==> config.mk <==
export PLATFORM = ihp-sg13g2
export DESIGN_NAME = spi_reg_bank
export DESIGN_NICKNAME = d
export VERILOG_FILES = /design/src/rtl/spi_reg_bank.sv
export SDC_FILE = /design/constraint.sdc
export NUM_CORES = 1
export LEC_CHECK = 0
export BUFFER_PORTS_ARGS = -buffer_cell sg13g2_buf_4
export CAP_MARGIN = 20
export CELL_PAD_IN_SITES_DETAIL_PLACEMENT = 0
export CELL_PAD_IN_SITES_GLOBAL_PLACEMENT = 1
export CORE_ASPECT_RATIO = 1.2
export CORE_MARGIN = 20
export CORE_UTILIZATION = 40
export DETAILED_ROUTE_END_ITERATION = 10
export PLACE_DENSITY_LB_ADDON = 0.1
export SYNTH_ARGS = -nofsm -noshare
export SYNTH_HDL_FRONTEND = slang
export SYNTH_SLANG_ARGS = --single-unit
==> constraint.sdc <==
create_clock -name sclk -period 1.38 [get_ports sclk]
set_clock_uncertainty 0.05 [all_clocks]
set_input_delay 0.276 -clock sclk [delete_from_list [all_inputs] [get_ports sclk]]
set_output_delay 0.276 -clock sclk [all_outputs]
set_load 0.01 [all_outputs]
==> src/rtl/spi_reg_bank.sv <==
// SPI-facing register bank for a 4-channel PWM block.
// Writes land in shadow registers and are copied to the active outputs by a write to UPDATE.
module spi_reg_bank (
  input  logic        sclk,
  input  logic        rst_n,
  input  logic        cs,
  input  logic [7:0]  addr,
  input  logic [7:0]  data_wr,
  input  logic        wr_en,
  output logic [7:0]  data_rd,
  output logic [3:0]  ch_en,
  output logic [7:0]  period,
  output logic [3:0]  prescale,
  output logic [31:0] duty
);

  localparam logic [7:0] ID_VALUE = 8'hA5;

  logic [6:0] addr_dec;
  logic       unused_addr;
  logic       frame_clr_n;
  logic       committed;
  logic       commit;

  logic [3:0] sh_ctrl;
  logic [7:0] sh_period;
  logic [3:0] sh_prescale;
  logic [7:0] sh_duty [4];
  logic [7:0] scratch;
  logic [3:0] wcount;
  logic       upd_done;

  assign addr_dec    = addr[6:0];
  assign unused_addr = addr[7];

  // One commit per frame: the flag is held clear whenever cs is high or reset is asserted.
  assign frame_clr_n = rst_n & ~cs;
  assign commit      = ~cs & wr_en & ~committed;

  always_ff @(posedge sclk or negedge frame_clr_n) begin
    if (!frame_clr_n)
      committed <= 1'b0;
    else if (wr_en)
      committed <= 1'b1;
  end

  always_ff @(posedge sclk or negedge rst_n) begin
    if (!rst_n) begin
      sh_ctrl     <= 4'h0;
      sh_period   <= 8'hFF;
      sh_prescale <= 4'h0;
      for (int k = 0; k < 4; k++) sh_duty[k] <= 8'h00;
      ch_en       <= 4'h0;
      period      <= 8'hFF;
      prescale    <= 4'h0;
      duty        <= 32'h0;
      scratch     <= 8'h00;
      wcount      <= 4'h0;
      upd_done    <= 1'b0;
    end else if (commit) begin
      if (addr_dec <= 7'h0A)
        wcount <= wcount + 4'd1;
      case (addr_dec)
        7'h01: sh_ctrl     <= data_wr[3:0];
        7'h02: sh_period   <= data_wr;
        7'h03: sh_prescale <= data_wr[3:0];
        7'h04: sh_duty[0]  <= data_wr;
        7'h05: sh_duty[1]  <= data_wr;
        7'h06: sh_duty[2]  <= data_wr;
        7'h07: sh_duty[3]  <= data_wr;
        7'h08: begin
          if (data_wr[0]) begin
            ch_en    <= sh_ctrl;
            period   <= sh_period;
            prescale <= sh_prescale;
            duty     <= {sh_duty[3], sh_duty[2], sh_duty[1], sh_duty[0]};
            upd_done <= 1'b1;
          end
        end
        7'h09: begin
          if (data_wr[0])
            upd_done <= 1'b0;
        end
        7'h0A: scratch <= data_wr;
        default: ;
      endcase
    end
  end

  always_comb begin
    data_rd = 8'h00;
    case (addr_dec)
      7'h00: data_rd = ID_VALUE;
      7'h01: data_rd = {4'h0, sh_ctrl};
      7'h02: data_rd = sh_period;
      7'h03: data_rd = {4'h0, sh_prescale};
      7'h04: data_rd = sh_duty[0];
      7'h05: data_rd = sh_duty[1];
      7'h06: data_rd = sh_duty[2];
      7'h07: data_rd = sh_duty[3];
      7'h09: data_rd = {wcount, 3'b000, upd_done};
      7'h0A: data_rd = scratch;
      default: data_rd = 8'h00;
    endcase
  end

endmodule

==> ihp-sg13g2_excerpts/config.mk <==
# From ihp-sg13g2/config.mk (excerpt)
# A value set with ?= is a default, which the design's own settings replace.
export DONT_USE_CELLS += \
sg13g2_lgcp_1 \
sg13g2_sighold \
sg13g2_slgcp_1 \
sg13g2_dfrbp_2
export IO_PLACER_V ?= Metal2
export IO_PLACER_H ?= Metal3
export CORE_MARGIN ?= 17.5
export PLACE_DENSITY ?= 0.65
export MIN_ROUTING_LAYER    ?= Metal2
export MAX_ROUTING_LAYER    ?= Metal5
==> ihp-sg13g2_excerpts/tech.lef <==
# From ihp-sg13g2/lef/sg13g2_tech.lef (excerpt)
LAYER Metal2
  TYPE ROUTING ;
  DIRECTION VERTICAL ;
  PITCH 0.48 ;
  WIDTH 0.20 ;
END Metal2
LAYER Metal3
  TYPE ROUTING ;
  DIRECTION HORIZONTAL ;
  PITCH 0.42 ;
  WIDTH 0.20 ;
END Metal3
LAYER Metal4
  TYPE ROUTING ;
  DIRECTION VERTICAL ;
  PITCH 0.48 ;
  WIDTH 0.20 ;
END Metal4
LAYER Metal5
  TYPE ROUTING ;
  DIRECTION HORIZONTAL ;
  PITCH 0.42 ;
  WIDTH 0.20 ;
END Metal5
# From ihp-sg13g2/lef/sg13g2_stdcell.lef (excerpt)
SITE CoreSite
  CLASS CORE ;
  SIZE 0.48 BY 3.78 ;
END CoreSite
==> ihp-sg13g2_excerpts/setRC.tcl <==
# From ihp-sg13g2/setRC.tcl (excerpt)
# Resistance in kohm and capacitance in pF, per um of wire. Final timing uses extracted values instead.
set_layer_rc -layer Metal2 -resistance 2.53519E-03 -capacitance 1.69121E-04
set_layer_rc -layer Metal3 -resistance 1.54329E-03 -capacitance 1.82832E-04
set_layer_rc -layer Metal4 -resistance 6.31424E-04 -capacitance 1.66454E-04
set_layer_rc -layer Metal5 -resistance 6.84051E-04 -capacitance 8.57431E-05
set_wire_rc -signal -resistance 2.07259E-03 -capacitance 1.73072E-04
set_wire_rc -clock -resistance 2.48603E-03 -capacitance 1.44812E-04
==> ihp-sg13g2_excerpts/cells.lib <==
/* An excerpt, not the whole library; the values are those that the flow read. Cells: for some kinds
   of gate, the type with the most instances after synthesis (run 1). Some cells of the worst setup
   path after layout (run 1) are included. Some of that path's arcs have their delay table, with
   only the index points near the path's slews and loads. Where several tables fit an arc's edges,
   the slowest sets its delay; tables that set no delay on this path are left out. The other tables
   are samples, cut to their first index points. Other cells, attributes and tables are omitted. */
/* ihp-sg13g2/lib/sg13g2_stdcell_typ_1p20V_25C.lib */
library (sg13g2_stdcell_typ_1p20V_25C) {
  delay_model : table_lookup;
  capacitive_load_unit (1,pf);
  leakage_power_unit : "1pW";
  time_unit : "1ns";
  voltage_unit : "1V";
  nom_temperature : 25;
  nom_voltage : 1.2;
  operating_conditions (sg13g2_stdcell_typ_1p20V_25C) {
    process : 1;
    temperature : 25;
    voltage : 1.2;
  }
  lu_table_template (TIMING_DELAY_7x7ds1) {
    variable_1 : input_net_transition;
    variable_2 : total_output_net_capacitance;
  }
  power_lut_template (passive_POWER_7x1ds1) {
    variable_1 : input_transition_time;
  }
  cell (sg13g2_a221oi_1) {
    area : 14.5152;
    pin (Y) {
      direction : "output";
      function : "!((A1*A2)+(B1*B2)+C1)";
      timing () {
        related_pin : "B1";
        timing_sense : negative_unate;
        timing_type : combinational;
        when : "(A1 * !A2 * B2 * !C1)";
        cell_rise (TIMING_DELAY_7x7ds1) {
          index_1 ("0.0186, 0.0966, 0.174");
          index_2 ("0.001, 0.0234, 0.039");
          values ( \
            "0.0954356, 0.296232, 0.433787", \
            "0.122105, 0.32595, 0.464102", \
            "0.141586, 0.351917, 0.490416" \
          );
        }
      }
    }
    pin (A1) {
      direction : "input";
      capacitance : 0.00296655;
    }
    pin (A2) {
      direction : "input";
      capacitance : 0.00300247;
    }
    pin (B1) {
      direction : "input";
      capacitance : 0.00292453;
    }
    pin (B2) {
      direction : "input";
      capacitance : 0.00302059;
    }
    pin (C1) {
      direction : "input";
      capacitance : 0.0028559;
    }
  }
  cell (sg13g2_buf_4) {
    area : 14.5152;
    pin (X) {
      direction : "output";
      function : "A";
      timing () {
        related_pin : "A";
        timing_sense : positive_unate;
        timing_type : combinational;
        cell_fall (TIMING_DELAY_7x7ds1) {
          index_1 ("0.0966, 0.174, 0.3294");
          index_2 ("0.001, 0.0936");
          values ( \
            "0.0998451, 0.165055", \
            "0.124525, 0.191821", \
            "0.159644, 0.231784" \
          );
        }
      }
    }
    pin (A) {
      direction : "input";
      capacitance : 0.00370215;
    }
  }
  cell (sg13g2_dfrbpq_1) {
    area : 48.9888;
    cell_leakage_power : 510.516;
    pin (Q) {
      direction : "output";
      function : "IQ";
    }
    pin (CLK) {
      direction : "input";
      capacitance : 0.00276968;
      internal_power () {
        rise_power (passive_POWER_7x1ds1) {
          index_1 ("0.0186, 0.0966, 0.174");
          values ( \
            "0.0110468, 0.0106605, 0.0106869" \
          );
        }
      }
    }
    pin (D) {
      direction : "input";
      capacitance : 0.00141962;
    }
    pin (RESET_B) {
      direction : "input";
      capacitance : 0.00508666;
    }
    ff (IQ,IQN) {
      clear : "RESET_B'";
      clocked_on : "CLK";
      next_state : "D";
    }
  }
  cell (sg13g2_dfrbpq_2) {
    area : 50.8032;
    pin (Q) {
      direction : "output";
      function : "IQ";
      timing () {
        related_pin : "CLK";
        timing_sense : non_unate;
        timing_type : rising_edge;
        cell_fall (TIMING_DELAY_7x7ds1) {
          index_1 ("0.0186, 0.0966");
          index_2 ("0.001, 0.0468");
          values ( \
            "0.166796, 0.229169", \
            "0.204373, 0.266674" \
          );
        }
      }
    }
    pin (CLK) {
      direction : "input";
      capacitance : 0.00277906;
    }
    pin (D) {
      direction : "input";
      capacitance : 0.00142328;
    }
    pin (RESET_B) {
      direction : "input";
      capacitance : 0.00513072;
    }
    ff (IQ,IQN) {
      clear : "RESET_B'";
      clocked_on : "CLK";
      next_state : "D";
    }
  }
  cell (sg13g2_inv_1) {
    area : 5.4432;
    cell_leakage_power : 63.0032;
    pin (Y) {
      direction : "output";
      function : "!(A)";
    }
    pin (A) {
      direction : "input";
      capacitance : 0.00286745;
    }
  }
  cell (sg13g2_mux2_1) {
    area : 18.144;
    cell_leakage_power : 246.339;
    pin (X) {
      direction : "output";
      function : "(!S*A0)+(S*A1)";
      timing () {
        related_pin : "A1";
        timing_sense : positive_unate;
        timing_type : combinational;
        cell_fall (TIMING_DELAY_7x7ds1) {
          index_1 ("0.0186, 0.0966");
          index_2 ("0.001, 0.0234");
          values ( \
            "0.0969935, 0.171768", \
            "0.128675, 0.204437" \
          );
        }
      }
    }
    pin (A0) {
      direction : "input";
      capacitance : 0.00278055;
    }
    pin (A1) {
      direction : "input";
      capacitance : 0.00288461;
    }
    pin (S) {
      direction : "input";
      capacitance : 0.00505031;
    }
  }
  cell (sg13g2_nand4_1) {
    area : 10.8864;
    pin (Y) {
      direction : "output";
      function : "!(A*B*C*D)";
      timing () {
        related_pin : "A";
        timing_sense : negative_unate;
        timing_type : combinational;
        cell_fall (TIMING_DELAY_7x7ds1) {
          index_1 ("0.0186, 0.0966");
          index_2 ("0.001, 0.0234");
          values ( \
            "0.0571422, 0.23621", \
            "0.0832838, 0.269501" \
          );
        }
      }
    }
    pin (A) {
      direction : "input";
      capacitance : 0.00287103;
    }
    pin (B) {
      direction : "input";
      capacitance : 0.00301034;
    }
    pin (C) {
      direction : "input";
      capacitance : 0.00302907;
    }
    pin (D) {
      direction : "input";
      capacitance : 0.00299934;
    }
  }
  cell (sg13g2_or3_1) {
    area : 12.7008;
    pin (X) {
      direction : "output";
      function : "(A+B+C)";
      timing () {
        related_pin : "C";
        timing_sense : positive_unate;
        timing_type : combinational;
        cell_rise (TIMING_DELAY_7x7ds1) {
          index_1 ("0.0966, 0.174, 0.3294");
          index_2 ("0.001, 0.0234");
          values ( \
            "0.0926472, 0.159668", \
            "0.11542, 0.183625", \
            "0.147481, 0.219189" \
          );
        }
      }
    }
    pin (A) {
      direction : "input";
      capacitance : 0.00259423;
    }
    pin (B) {
      direction : "input";
      capacitance : 0.00252763;
    }
    pin (C) {
      direction : "input";
      capacitance : 0.00240308;
    }
  }
}
======== Word-level counts from Yosys, hierarchy flattened ========
Index checks and enable logic that the tools add are counted.
storage, ports and cells
  flip-flop bits (word level) ............. 110
  output and inout port bits .............. 56
operators by class
  $add $sub $neg .......................... 1
  $lt $le $gt $ge ......................... 1
  equality and inequality tests ........... 12
  mux-type cells .......................... 4
  bitwise gates (word level) .............. 5
  reductions and logical operators ........ 13
operators by type and width
  operator                                                               count
  8-bit case mux with 10 select lines                                    1
  7-bit by 3-bit equality test with 1-bit output, second input constant  4
  7-bit by 4-bit equality test with 1-bit output, second input constant  3
  2-bit AND reduction                                                    9
  7-bit by 2-bit equality test with 1-bit output, second input constant  2
  7-bit by 1-bit equality test with 1-bit output, second input constant  1
  7-bit by 4-bit <= comparator with 1-bit output, second input constant  1
  7-bit logical NOT                                                      1
  4-bit by 1-bit adder with 4-bit output, second input constant          1
  2-bit != test, second input constant                                   2
  4-bit AND reduction                                                    1
  1-bit bitwise AND                                                      3
  3-bit AND reduction                                                    1
  1-bit 2-to-1 mux                                                       2
  1-bit inverter                                                         2
  1-bit case mux with 2 select lines                                     1
  2-bit nonzero test                                                     1

======== Logic depth before layout (Yosys ltp) ========
Gate-level depths: netlist (run 1).
  word-level depth ........................ 4
  depth in mapped cells ................... 9
  gate-level depth less buffers ........... 4

======== Worst setup path before layout (run 1) ========
OpenSTA, ideal clock, no wires.
  kind .................................... input -> register
  start ................................... input addr[5]
  end ..................................... register ch_en[0]
  library setup time ...................... 0.122 ns
  arrival time ............................ 1.278 ns
  setup slack ............................. -0.070 ns
  cell stages on the path ................. 9
  cells stage by stage .................... buf_8 -> nor4_2 -> and2_1 -> buf_8 -> and4_1 -> buf_8 -> buf_16 -> buf_16 -> mux2_1
between the ends
  word-level cells in the longest chain between the ends .. 2
ends and longest elaborated chain
  what                                            RTL line  RTL
  from (decl)                                     7         input logic [7:0] addr,
  7-bit by 4-bit equality test with 1-bit output  63        case (addr_dec)
  3-bit AND reduction (no source line)            --
  to (signal assigned)                            73        ch_en <= sh_ctrl;
  to (decl)                                       11        output logic [3:0] ch_en,
No other way between the ends.
A chain may end at the register's enable or synchronous reset.

======== Worst setup path in the final report (run 1) ========
  start ................................... register sh_prescale[2]
  end ..................................... output data_rd[2]
between the ends
  word-level cells in the longest chain between the ends .. 1
ends and longest elaborated chain
  what                                 RTL line  RTL
  from (decl)                          27        logic [3:0] sh_prescale;
  from (signal assigned)               66        7'h03: sh_prescale <= data_wr[3:0];
  8-bit case mux with 10 select lines  92        case (addr_dec)
  to (decl)                            10        output logic [7:0] data_rd,
No other way between the ends.

======== Use of the excerpt's cells after synthesis (run 1) ========
instances and area
  library cell                   count  area (um2)
  dfrbpq_1                       110    5,388.8
  mux2_1                         110    1,995.8
  inv_1                          22     119.8
  nand4_1                        10     108.9
  buf_4                          3      43.5
  or3_1                          3      38.1
  a221oi_1                       2      29.0
  types not in the excerpt (28)  133    1,665.3
  all cells                      393    9,389.2

======== Cell delays on the worst setup path of the routed design (run 1) ========
Extracted parasitics: loads include the wires, and delays are computed at the effective capacitance, not at the whole load.
start of the path
  kind .................................... register -> output
  launch clock arrival .................... 0.3019 ns
arcs
  library cell  pins    edge in and out  input wire delay (ns)  input transition (ns)  output load (pF)  arc delay (ns)  output arrival (ns)
  dfrbpq_2      CLK->Q  rise->fall       0.0000                 0.0288                 0.0086            0.1820          0.4839
  mux2_1        A1->X   fall->fall       0.0001                 0.0272                 0.0101            0.1309          0.6149
  a221oi_1      B1->Y   fall->rise       0.0002                 0.0540                 0.0080            0.1702          0.7853
  or3_1         C->X    rise->rise       0.0001                 0.1640                 0.0033            0.1196          0.9050
  nand4_1       A->Y    rise->fall       0.0000                 0.0297                 0.0089            0.1244          1.0294
  buf_4         A->X    fall->fall       0.0002                 0.1298                 0.0161            0.1211          1.1507
at the end point
  arrival time ............................ 1.1510 ns
  data required time ...................... 1.0540 ns
  setup slack ............................. -0.0970 ns

==> results of run 1 <==
## state kept, by name, summed over array words and instances, names as in the netlist
| name | count |
|---|---|
| sh_duty | 32 |
| period | 8 |
| prescale | 4 |
| duty | 32 |
| upd_done | 1 |
| wcount | 4 |
| sh_prescale | 4 |
| scratch | 8 |
| sh_period | 8 |
| committed | 1 |
| ch_en | 4 |
| sh_ctrl | 4 |
## area by class of cell
type                            instances  area, µm²  area share (%)
Clock inverter                          2      10.89         0.09057
Sequential cell                       110       5400           44.92
Inverter                               22      119.8          0.9962
Multi-Input combinational cell        228       3340           27.79
Timing Repair Buffer                  178       2400           19.97
Clock buffer                           17      749.3           6.234
## power breakdown
group	switching, W	internal [W]
registers	0.00000207	0.00431
logic	0.000132	0.000129
clock network	0.000895	0.00174
total	0.00103	0.00618
## metrics by stage
step                      utilization (%)  std cells  hold slack, ps
after floorplan                         -        393           209.2
after global placement              47.90        523           221.0
after detailed placement            47.90        523           224.2
after CTS                           52.52        555           117.3
after global routing                52.94        557           101.9
final                               52.94        557           135.2
## final timing paths
check	end	cells past startpoint
setup / recovery	data_rd[2]	5
min in group asynchronous	duty[9]	1
hold reg to reg	wcount[3]	1
max in group asynchronous	sh_duty[8]	3
setup reg to reg	duty[24]	6
hold / removal	committed	2
## cell usage in the layout, fill, tap and decap left out, drive strengths merged
cell and n:
and3 1, a22oi 9, nand3b 4, o21ai 11, dfrbpq 110, buf 195
a21o 1, xnor2 4, or2 2, nor2b 4, nand2b 4, inv 24
and2 13, a221oi 2, or4 2, nand2 12, or3 4, nor2 8
nor4 3, a21oi 5, nand4 10, and4 1, nand3 10, mux2 110
mux4 3, nor3 5
## logic make-up (layout without fill, tap and decap cells)
kind of cell	Yosys count	count (layout)	share of synthesized area [%]
AO/OA/AOI/OAI	28	28	3.030
multiplexers	113	113	22.47
flip-flops	110	110	57.39
AND/OR/NAND/NOR	83	83	9.198
XOR/XNOR	4	4	0.6184
buffers and inverters	55	219	7.285
## per-layer routing
layer	GRT usage, %	up-vias
Metal5	0	-
Metal4	0	0
Metal3	11.42	40
Metal2	15.57	1562
Metal1	-	1801
## worst max-delay path: cells and delay by family (launching register included)
kind	cells	cell delay, ps
DFF	1	180
buffers and inverters	1	120
AOI/OAI and AO/OA	1	170
and+or+nand+nor	2	240
muxes	1	130
## timing repair
action / in CTS / in global routing
pin swaps: 24 / 14
setup endpoints to repair: 8 / 8
cloned: 0 / 0
gates resized for setup: 28 / 8
setup buffers: 13 / 2
hold buffers: 0 / 0
==> run summary, run 1 <==
status = finished with violations
failing checks = max-fanout violations, negative setup slack
max-fanout violation count = 1
Mapped Area = 0.009390 mm²
largest area contributor in the netlist = dfrbpq_1
main flop type after synthesis = dfrbpq_1
antenna-violating nets left = 0
post-layout power = 0.007207 W
Final setup viols = 7
min Tclk post-route = 1477 ps
CTS H-tree lvls = 4
Final period util = 107.0%
reg-to-reg setup timing slack = 190 ps
CTS Buf Count = 17
max incr delay on CP = 180 ps
Critical Path Source Type = flop
Synth top area share = 57.39%
Setup WS post-layout = -97.03 ps
Metal4 wire len = 275 µm
Finished Cell Area = 0.01202 mm²
clock insertion delay at the later pin of the skew report = 300 ps
Avg WL per Cell = 32.04 µm
Leak = 768.0 nW
slew margin rel. = 90.78%
CP Class = reg -> out
Worst EP required = 1050 ps
final setup TNS = -343.0 ps
Clk pin slew, worst setup/hold paths = 30 ps
most instantiated cells after synthesis = dfrbpq_1, mux2_1, inv_1
first-pass GRT wire length = 27,110 µm
Synthesis Warnings = 1
Setup crit end kind = output port
Slew Viols, Final = 0
maximum vdd drop = 9855 µV
DR iter-0 viols = 164
Top-Level Pins = 76
Die X-Extent = 179.9 µm
DRT Pass-1 Iters = 4
HPWL Detailed = 13,840 µm
pre-CTS setup slack = -131.4 ps
Fill cells = 1,213
CP max FO = 2
Seq/Total Area, Yosys = 57.39%
Power Density = 599.5 mW/mm²
Antenna diodes = 0
maximum root-to-sink buffer count = 2
max_cap viols = 0
Fmax = 677.0 MHz
final wirelength = 17,850 µm
Layout area overhead = 28.02%
grt total ovfl = 0
CP startpoint = sh_prescale[2]
Crit Reg-Reg Startpoint = committed
Post-Synthesis Cells = 393
Initial Utilization = 41.36%
CP max-delay cell = dfrbpq_2
final hold viol count = 0
IO buf count = 74
crit path DAT = 1150 ps
initial antenna violation count = 0
Slew @ Worst Pin = 231.2 ps
ranking of synthesized cells by area = dfrbpq_1, mux2_1, buf_8, buf_16, inv_1
Top Metal Used = Metal4
GPL Wtd Cong = 0.5003
Avg Inst Size Synth = 23.89 µm²
Core ar. = 0.02270 mm²
Metal3 Wirelength = 8358 µm
Site Rows = 43
final layout net count = 577
share of cells above drive strength 1 = 28.19%
DRC viols = 0
via count = 3,403
vias in the first global route = 3,755
critical path cell sequence = mux2_1, a221oi_1, or3_1, nand4_1, buf_4
Hold Path Class = in -> reg
Min-Delay Startpoint = wr_en
TritonCTS clock tree = built
Yosys cell types = 35
Metal2 wire length = 9213 µm
vias per cell = 6.110
Synth Net Count = 413
largest net degree at the start of global routing = 17
Placed Area = 0.01088 mm²
num tapcells = 0
CTS sink cnt = 110
die height = 207.8 µm
clock root buffer = buf_8
RSZ-0062 raised after global routing = yes
total die area = 0.03738 mm²
register bit total from synthesis = 110
Total GRT Usage = 6.650%
Power figures use the tool's default switching activity.
==> run 2: changes to the inputs <==
Settings changed: ABC_AREA set to 1, CELL_PAD_IN_SITES_DETAIL_PLACEMENT 0 to unset, CELL_PAD_IN_SITES_GLOBAL_PLACEMENT 1 to unset, CORE_UTILIZATION 40 to 30, PLACE_DENSITY_LB_ADDON 0.1 to unset.
==> run summary, run 2 <==
Worst R2R End = duty[7]
maximum root-to-sink buffer count = 2 (unchanged)
Worst EP required = 1050 ps (about the same)
failing checks = max-fanout violations, negative setup slack
Site Rows = 50 (+16%)
vias per cell = 5.808 (-4.9%)
CTS Buf Count = 17 (unchanged)
Seq/Total Area, Yosys = 56.70% (-0.69 points)
Hold Path End = sh_period[7]
clock root buffer = buf_8
vias in the first global route = 4,366 (+16%)
CTS H-tree lvls = 4 (unchanged)
CP Class = in -> out
post-synthesis mux area share = 0% (-22 points)
Synth Net Count = 598 (+45%)
IO buf count = 74 (unchanged)
Mapped Area = 0.009504 mm² (+1.2%)
final layout net count = 795 (+38%)
status = finished with violations
initial antenna violation count = 0 (unchanged)
TritonCTS clock tree = built
HPWL Detailed = 16,000 µm (+16%)
Die X-Extent = 202.5 µm (+13%)
area of the multi-input gates = 0.003438 mm² (+2.9%)
Setup WS post-layout = -96.48 ps (+0.5464 ps)
Antenna diodes = 0 (unchanged)
DRT Pass-1 Iters = 4 (unchanged)
Min-Delay Startpoint = data_wr[7]
CTS hold repair buffers = 0 (unchanged)
Fill cells = 1,870 (+54%)
Layout area overhead = 32.02%
first-pass GRT wire length = 30,480 µm (+12%)
most common cell in the netlist = nand2_1
Synth top area share = 56.70% (-0.69 points)
Post-Place Cells = 734 (+40%)
post-layout util = 40.92% (-12 points)
Reg2Reg Depth = 10 (+4)
antenna-violating nets left = 0 (unchanged)
Setup crit end kind = output port
Slew Viols, Final = 0 (unchanged)
GRT Metal2 Usage = 15.24% (-0.32 points)
largest net degree at the start of global routing = 17 (unchanged)
Reg area = 0.005389 mm² (-0.20%)
DRC viols = 0 (unchanged)
Top-Level Pins = 76 (unchanged)
Post-Synthesis Cells = 578 (+47%)
compound-cell area share of the yosys netlist = 10.94% (+7.9 points)
reg-to-reg setup timing slack = 140 ps (-50 ps)
crit path DAT = 1150 ps (about the same)
most common cell after layout, fill and taps aside = nand2_1
main flop type after synthesis = dfrbpq_1
via count = 4,501 (+32%)
clock insertion delay at the later pin of the skew report = 300 ps (about the same)
ranking of synthesized cells by area = dfrbpq_1, nand2_1, o21ai_1, inv_1, nor2_1
min Tclk post-route = 1476 ps (-0.5464 ps)
post-route insts no fill = 775 (+39%)
largest area contributor in the netlist = dfrbpq_1
share of cells above drive strength 1 = 28.90% (+0.72 points)
WHS Path Cells = 2 (unchanged)
Hold Path Class = in -> reg
Yosys cell types = 26 (-26%)
Critical Path Source Type = primary input
largest family of logic cells by synthesized area = simple AND/OR/NAND/NOR gates
Leak = 1228 nW (+60%)
Synthesis Warnings = 1 (unchanged)
CP max FO = 5 (+3)
Slew @ Worst Pin = 266.3 ps (+35.11 ps)
final wirelength = 20,410 µm (+14%)
final hold viol count = 0 (unchanged)
max-fanout violation count = 1 (unchanged)
Largest regs = duty (32), sh_duty (32)
die height = 235.0 µm (+13%)
most instantiated cells after synthesis = nand2_1, dfrbpq_1, o21ai_1
num tapcells = 0 (unchanged)
Metal4 usage = 0.1877% (+0.19 points)
DR iter-0 viols = 196 (+20%)
Total GRT Usage = 5.764% (-0.89 points)
register bit total from synthesis = 110 (unchanged)
Fmax = 677.3 MHz (about the same)
CTS sink cnt = 110 (unchanged)
grt total ovfl = 0 (unchanged)
GPL Wtd Cong = 0.5164 (+3.2%)
Final setup viols = 8 (+1)
maximum vdd drop = 13,380 µV (+36%)
slew margin rel. = 89.38% (-1.4 points)
simple-gate share of the synthesized area = 22.60% (+13 points)
RSZ-0062 raised after global routing = yes
Avg Inst Size Synth = 16.44 µm² (-31%)
grt Metal3 use = 8.461% (-3.0 points)
Crit Reg-Reg Startpoint = committed
Power Density = 554.4 mW/mm² (-7.5%)
Initial Utilization = 30.99% (-10 points)
Core ar. = 0.03066 mm² (+35%)
total die area = 0.04758 mm² (+27%)
Clk pin slew, worst setup/hold paths = 30 ps (about the same)
XOR/XNOR Fraction of Synth Area = 0.4582% (-0.16 points)
Avg WL per Cell = 26.34 µm (-18%)
max_cap viols = 0 (unchanged)
most frequent cells in the layout = nand2_1, dfrbpq_1, o21ai_1
busiest metal layer after global routing = Metal2
pre-CTS setup slack = -202.3 ps (-70.87 ps)
Final period util = 107.0% (about the same)
## run 2: cell types whose count changed after synthesis, moves of 11 or more
cell and change:
nand2_1 +139, mux2_1 -110, nand2_2 +11, and2_1 -13, inv_1 +44, o21ai_1 +89, nor3_1 +11, buf_1 -14
nor2_1 +21
## run 2: cells by family after synthesis
family,count (synthesis)
DFF,110
AOI/OAI and AO/OA,110
xor gates and xnor gates,3
and+or+nand+nor,263
buffers and inverters,92
## run 2: cell type report
class,instances,share of cell area (%)
Sequential cell,110,42.95
Multi-Input combinational cell,376,27.40
Timing Repair Buffer,202,20.58
Clock buffer,17,5.973
Inverter,68,3.008
Clock inverter,2,0.08677
## run 2: worst max-delay path: stages
cell	delay, ps
buf_16	60
nor3_2	110
buf_8	110
nand2_2	80
nor2_2	120
buf_1	100
nand2_1	50
o21ai_1	60
nor2_1	70
nand2_2	50
buf_8	70
## run 2: where the power goes
group          internal [W]  switching (W)
Sequential          0.00413              0
Combinational     0.0000906       0.000123
Clock               0.00174       0.000873
Total               0.00596       0.000996
## run 2: worst max-delay path by stage
stage | start | slack (ps) | to
after floorplan | addr[5] | 130 | data_rd[2]
after global placement | addr[5] | -140 | data_rd[6]
after detailed placement | addr[5] | -200 | duty[7]
after CTS | addr[4] | -90 | data_rd[1]
after global routing | addr[6] | -190 | data_rd[7]
final | addr[5] | -100 | data_rd[6]
## run 2: metrics by stage
stage	hold WS [ps]	TNS, ps	area (µm²)	total power [W]
CTS	56.13	-930.5	12180	0.006978
detailed placement	229.3	-2968	11130	0.004346
global placement	225.2	-1485	11120	0.004344
finish	80.44	-573.0	12550	0.006955
floorplan	215.6	0	9504	0.004216
global route	46.21	-1308	12550	0.007124
## run 2: metal layers
| layer | vias up | routed length [µm] |
|---|---|---|
| Metal5 | - | 7 |
| Metal4 | 2 | 1010 |
| Metal3 | 139 | 8353 |
| Metal2 | 2012 | 11040 |
| Metal1 | 2348 | - |
## run 2: what timing repair did
item                       CTS  global route
setup buffers               13            15
pin swaps                   14            30
setup endpoints to repair    8            23
resized for setup           29            50
==> run 3: changes to the inputs <==
Settings changed: CTS_BUF_LIST set to sg13g2_buf_4.
==> run summary, run 3 (synthesized netlist as in run 2, its figures left out) <==
Metal4 wire len = 756 µm (-25%)
clock power share = 20.3% (-17 points)
Total GRT Usage = 5.713% (-0.051 points)
Clk pin slew, worst setup/hold paths = 50 ps (+20 ps)
most frequent cells in the layout = nand2_1, dfrbpq_1, o21ai_1
CTS H-tree lvls = 4 (unchanged)
Top-Level Pins = 76 (unchanged)
most common cell after layout, fill and taps aside = nand2_1
Power Density = 453.2 mW/mm² (-18%)
Die X-Extent = 202.5 µm (unchanged)
Final period util = 106.0% (-0.97 points)
Final setup viols = 9 (+1)
Setup crit end kind = output port
status = finished with violations
Seq pwr share = 75.8% (+16 points)
initial antenna violation count = 0 (unchanged)
max-fanout violation count = 1 (unchanged)
HPWL Detailed = 16,000 µm (unchanged)
first-pass GRT wire length = 30,220 µm (-0.85%)
Min-Delay Startpoint = data_wr[7]
Site Rows = 50 (unchanged)
crit path DAT = 1140 ps (about the same)
Placed Area = 0.01113 mm² (unchanged)
slew margin rel. = 89.53% (+0.16 points)
CP Class = in -> out
antenna-violating nets left = 0 (unchanged)
num tapcells = 0 (unchanged)
Metal2 wire length = 11,140 µm (+0.89%)
total die area = 0.04758 mm² (unchanged)
Finished Cell Area = 0.01196 mm² (-4.7%)
DRC viols = 0 (unchanged)
reg-to-reg setup timing slack = 140 ps (about the same)
maximum vdd drop = 7718 µV (-42%)
Slew @ Worst Pin = 262.4 ps (-3.900 ps)
final wirelength = 20,280 µm (-0.68%)
share of cells above drive strength 1 = 26.71% (-2.2 points)
grt total ovfl = 0 (unchanged)
Critical Path Source Type = primary input
Hold WS = 76.79 ps (-3.649 ps)
Switch Pwr = 0.0007666 W (-23%)
CTS sink cnt = 110 (unchanged)
max_cap viols = 0 (unchanged)
die height = 235.0 µm (unchanged)
Antenna diodes = 0 (unchanged)
GPL Wtd Cong = 0.5164 (unchanged)
CTS hold repair buffers = 0 (unchanged)
Initial Utilization = 30.99% (unchanged)
DR iter-0 viols = 222 (+13%)
Combinational Power Share = 3.9% (+0.8 points)
CP max FO = 5 (unchanged)
vias in the first global route = 4,349 (-0.39%)
Crit Reg-Reg Startpoint = committed
IO buf count = 74 (unchanged)
clock insertion delay at the later pin of the skew report = 300 ps (about the same)
final hold viol count = 0 (unchanged)
pre-CTS setup slack = -202.3 ps (unchanged)
Hold Path Class = in -> reg
Hold Path End = sh_period[7]
Core ar. = 0.03066 mm² (unchanged)
final layout net count = 795 (unchanged)
DRT Pass-1 Iters = 4 (unchanged)
failing checks = max-fanout violations, negative setup slack
P_int = 0.004651 W (-22%)
via count = 4,456 (-1.0%)
Avg WL per Cell = 26.16 µm (-0.68%)
Layout area overhead = 25.81%
Worst R2R End = duty[7]
Leak = 1244 nW (+1.3%)
TritonCTS clock tree = built
Slew Viols, Final = 0 (unchanged)
min Tclk post-route = 1463 ps (-13.34 ps)
Setup WS post-layout = -83.14 ps (+13.34 ps)
Fmax = 683.5 MHz (+0.91%)
Largest regs = duty (32), sh_duty (32)
largest net degree at the start of global routing = 17 (unchanged)
clock root buffer = buf_4
CTS Buf Count = 17 (unchanged)
switching share of power = 14.15% (-0.17 points)
Metal3 Wirelength = 8378 µm (+0.30%)
Worst EP required = 1050 ps (about the same)
RSZ-0062 raised after global routing = yes
vias per cell = 5.750 (-1.0%)
WHS Path Cells = 2 (unchanged)
Reg2Reg Depth = 10 (unchanged)
maximum root-to-sink buffer count = 2 (unchanged)
==> run 3: cell types whose count changed in the layout (fill, tap and decap cells not counted) <==
cell     before  now
buf_4        75   94
buf_16       20    4
nand2_1     127  136
nand2_2      35   26
nor2_1       16   21
nor2_2       22   17
buf_8        24   21
nor3_1        3    5
nor3_2        9    7
nor2b_1       4    5
nor2b_2       6    5
==> run 3: metal layers <==
layer   up-vias  part of all wire, %  GRT usage (%)
Metal1     2348                    -              -
Metal2     1990                   55          15.32
Metal3      118                   41          8.268
Metal4        0                  3.7         0.1314
Metal5        -                    0              0
==> run 3: final cells by class <==
type                            count  area [µm²]
Fill cell                        1923       18710
Clock buffer                       17       246.8
Timing Repair Buffer              202        2564
Inverter                           68       377.4
Multi-Input combinational cell    376        3369
Sequential cell                   110        5389
Clock inverter                      2       10.89
==> run 3: how the worst max path moves through the flow <==
| stage | from | to | slack (ps) | cells after the start |
|---|---|---|---|---|
| CTS | addr[4] | data_rd[1] | -90 | 10 |
| detailed placement | addr[5] | duty[7] | -200 | 12 |
| finish | addr[6] | data_rd[4] | -80 | 10 |
| global route | addr[6] | data_rd[4] | -160 | 10 |
| floorplan | addr[5] | data_rd[2] | 130 | 7 |
| global placement | addr[5] | data_rd[6] | -140 | 10 |
==> run 3: what timing repair did <==
| item | in CTS | in global routing |
|---|---|---|
| endpoints found under the setup margin | 8 | 23 |
| resized for setup | 27 | 32 |
| endpoints found under the hold margin | 0 | 0 |
| pin swaps | 14 | 24 |
| cloned | 0 | 0 |
| setup buffers | 13 | 13 |
==> run 3: metrics by stage <==
stage | setup TNS, ps | std cells | total power [W] | utilization, %
3_3_place_gp | -1485 | 733 | 0.004344 | 36.28
5_1_grt | -1439 | 775 | 0.005570 | 38.99
2_1_floorplan | 0 | 578 | 0.004216 | -
3_5_place_dp | -2968 | 734 | 0.004346 | 36.30
6_report | -524.4 | 775 | 0.005419 | 38.99
4_1_cts | -910.3 | 766 | 0.005440 | 38.03
==> run 3: power by group through the flow <==
stage	clock network [W]	logic, W	registers (W)
2_1_floorplan	0	0.0000478	0.00417
3_3_place_gp	0	0.000178	0.00417
3_5_place_dp	0	0.000180	0.00417
4_1_cts	0.00114	0.000197	0.00410
5_1_grt	0.00125	0.000228	0.00410
6_report	0.00110	0.000211	0.00411
==> run 3: critical path, stage by stage <==
cell	delay (ps)
buf_16	60
nor3_2	110
buf_8	110
nand2_2	80
nor2_2	120
buf_1	100
nand2_2	50
nor2b_2	90
nand2_2	60
buf_8	80
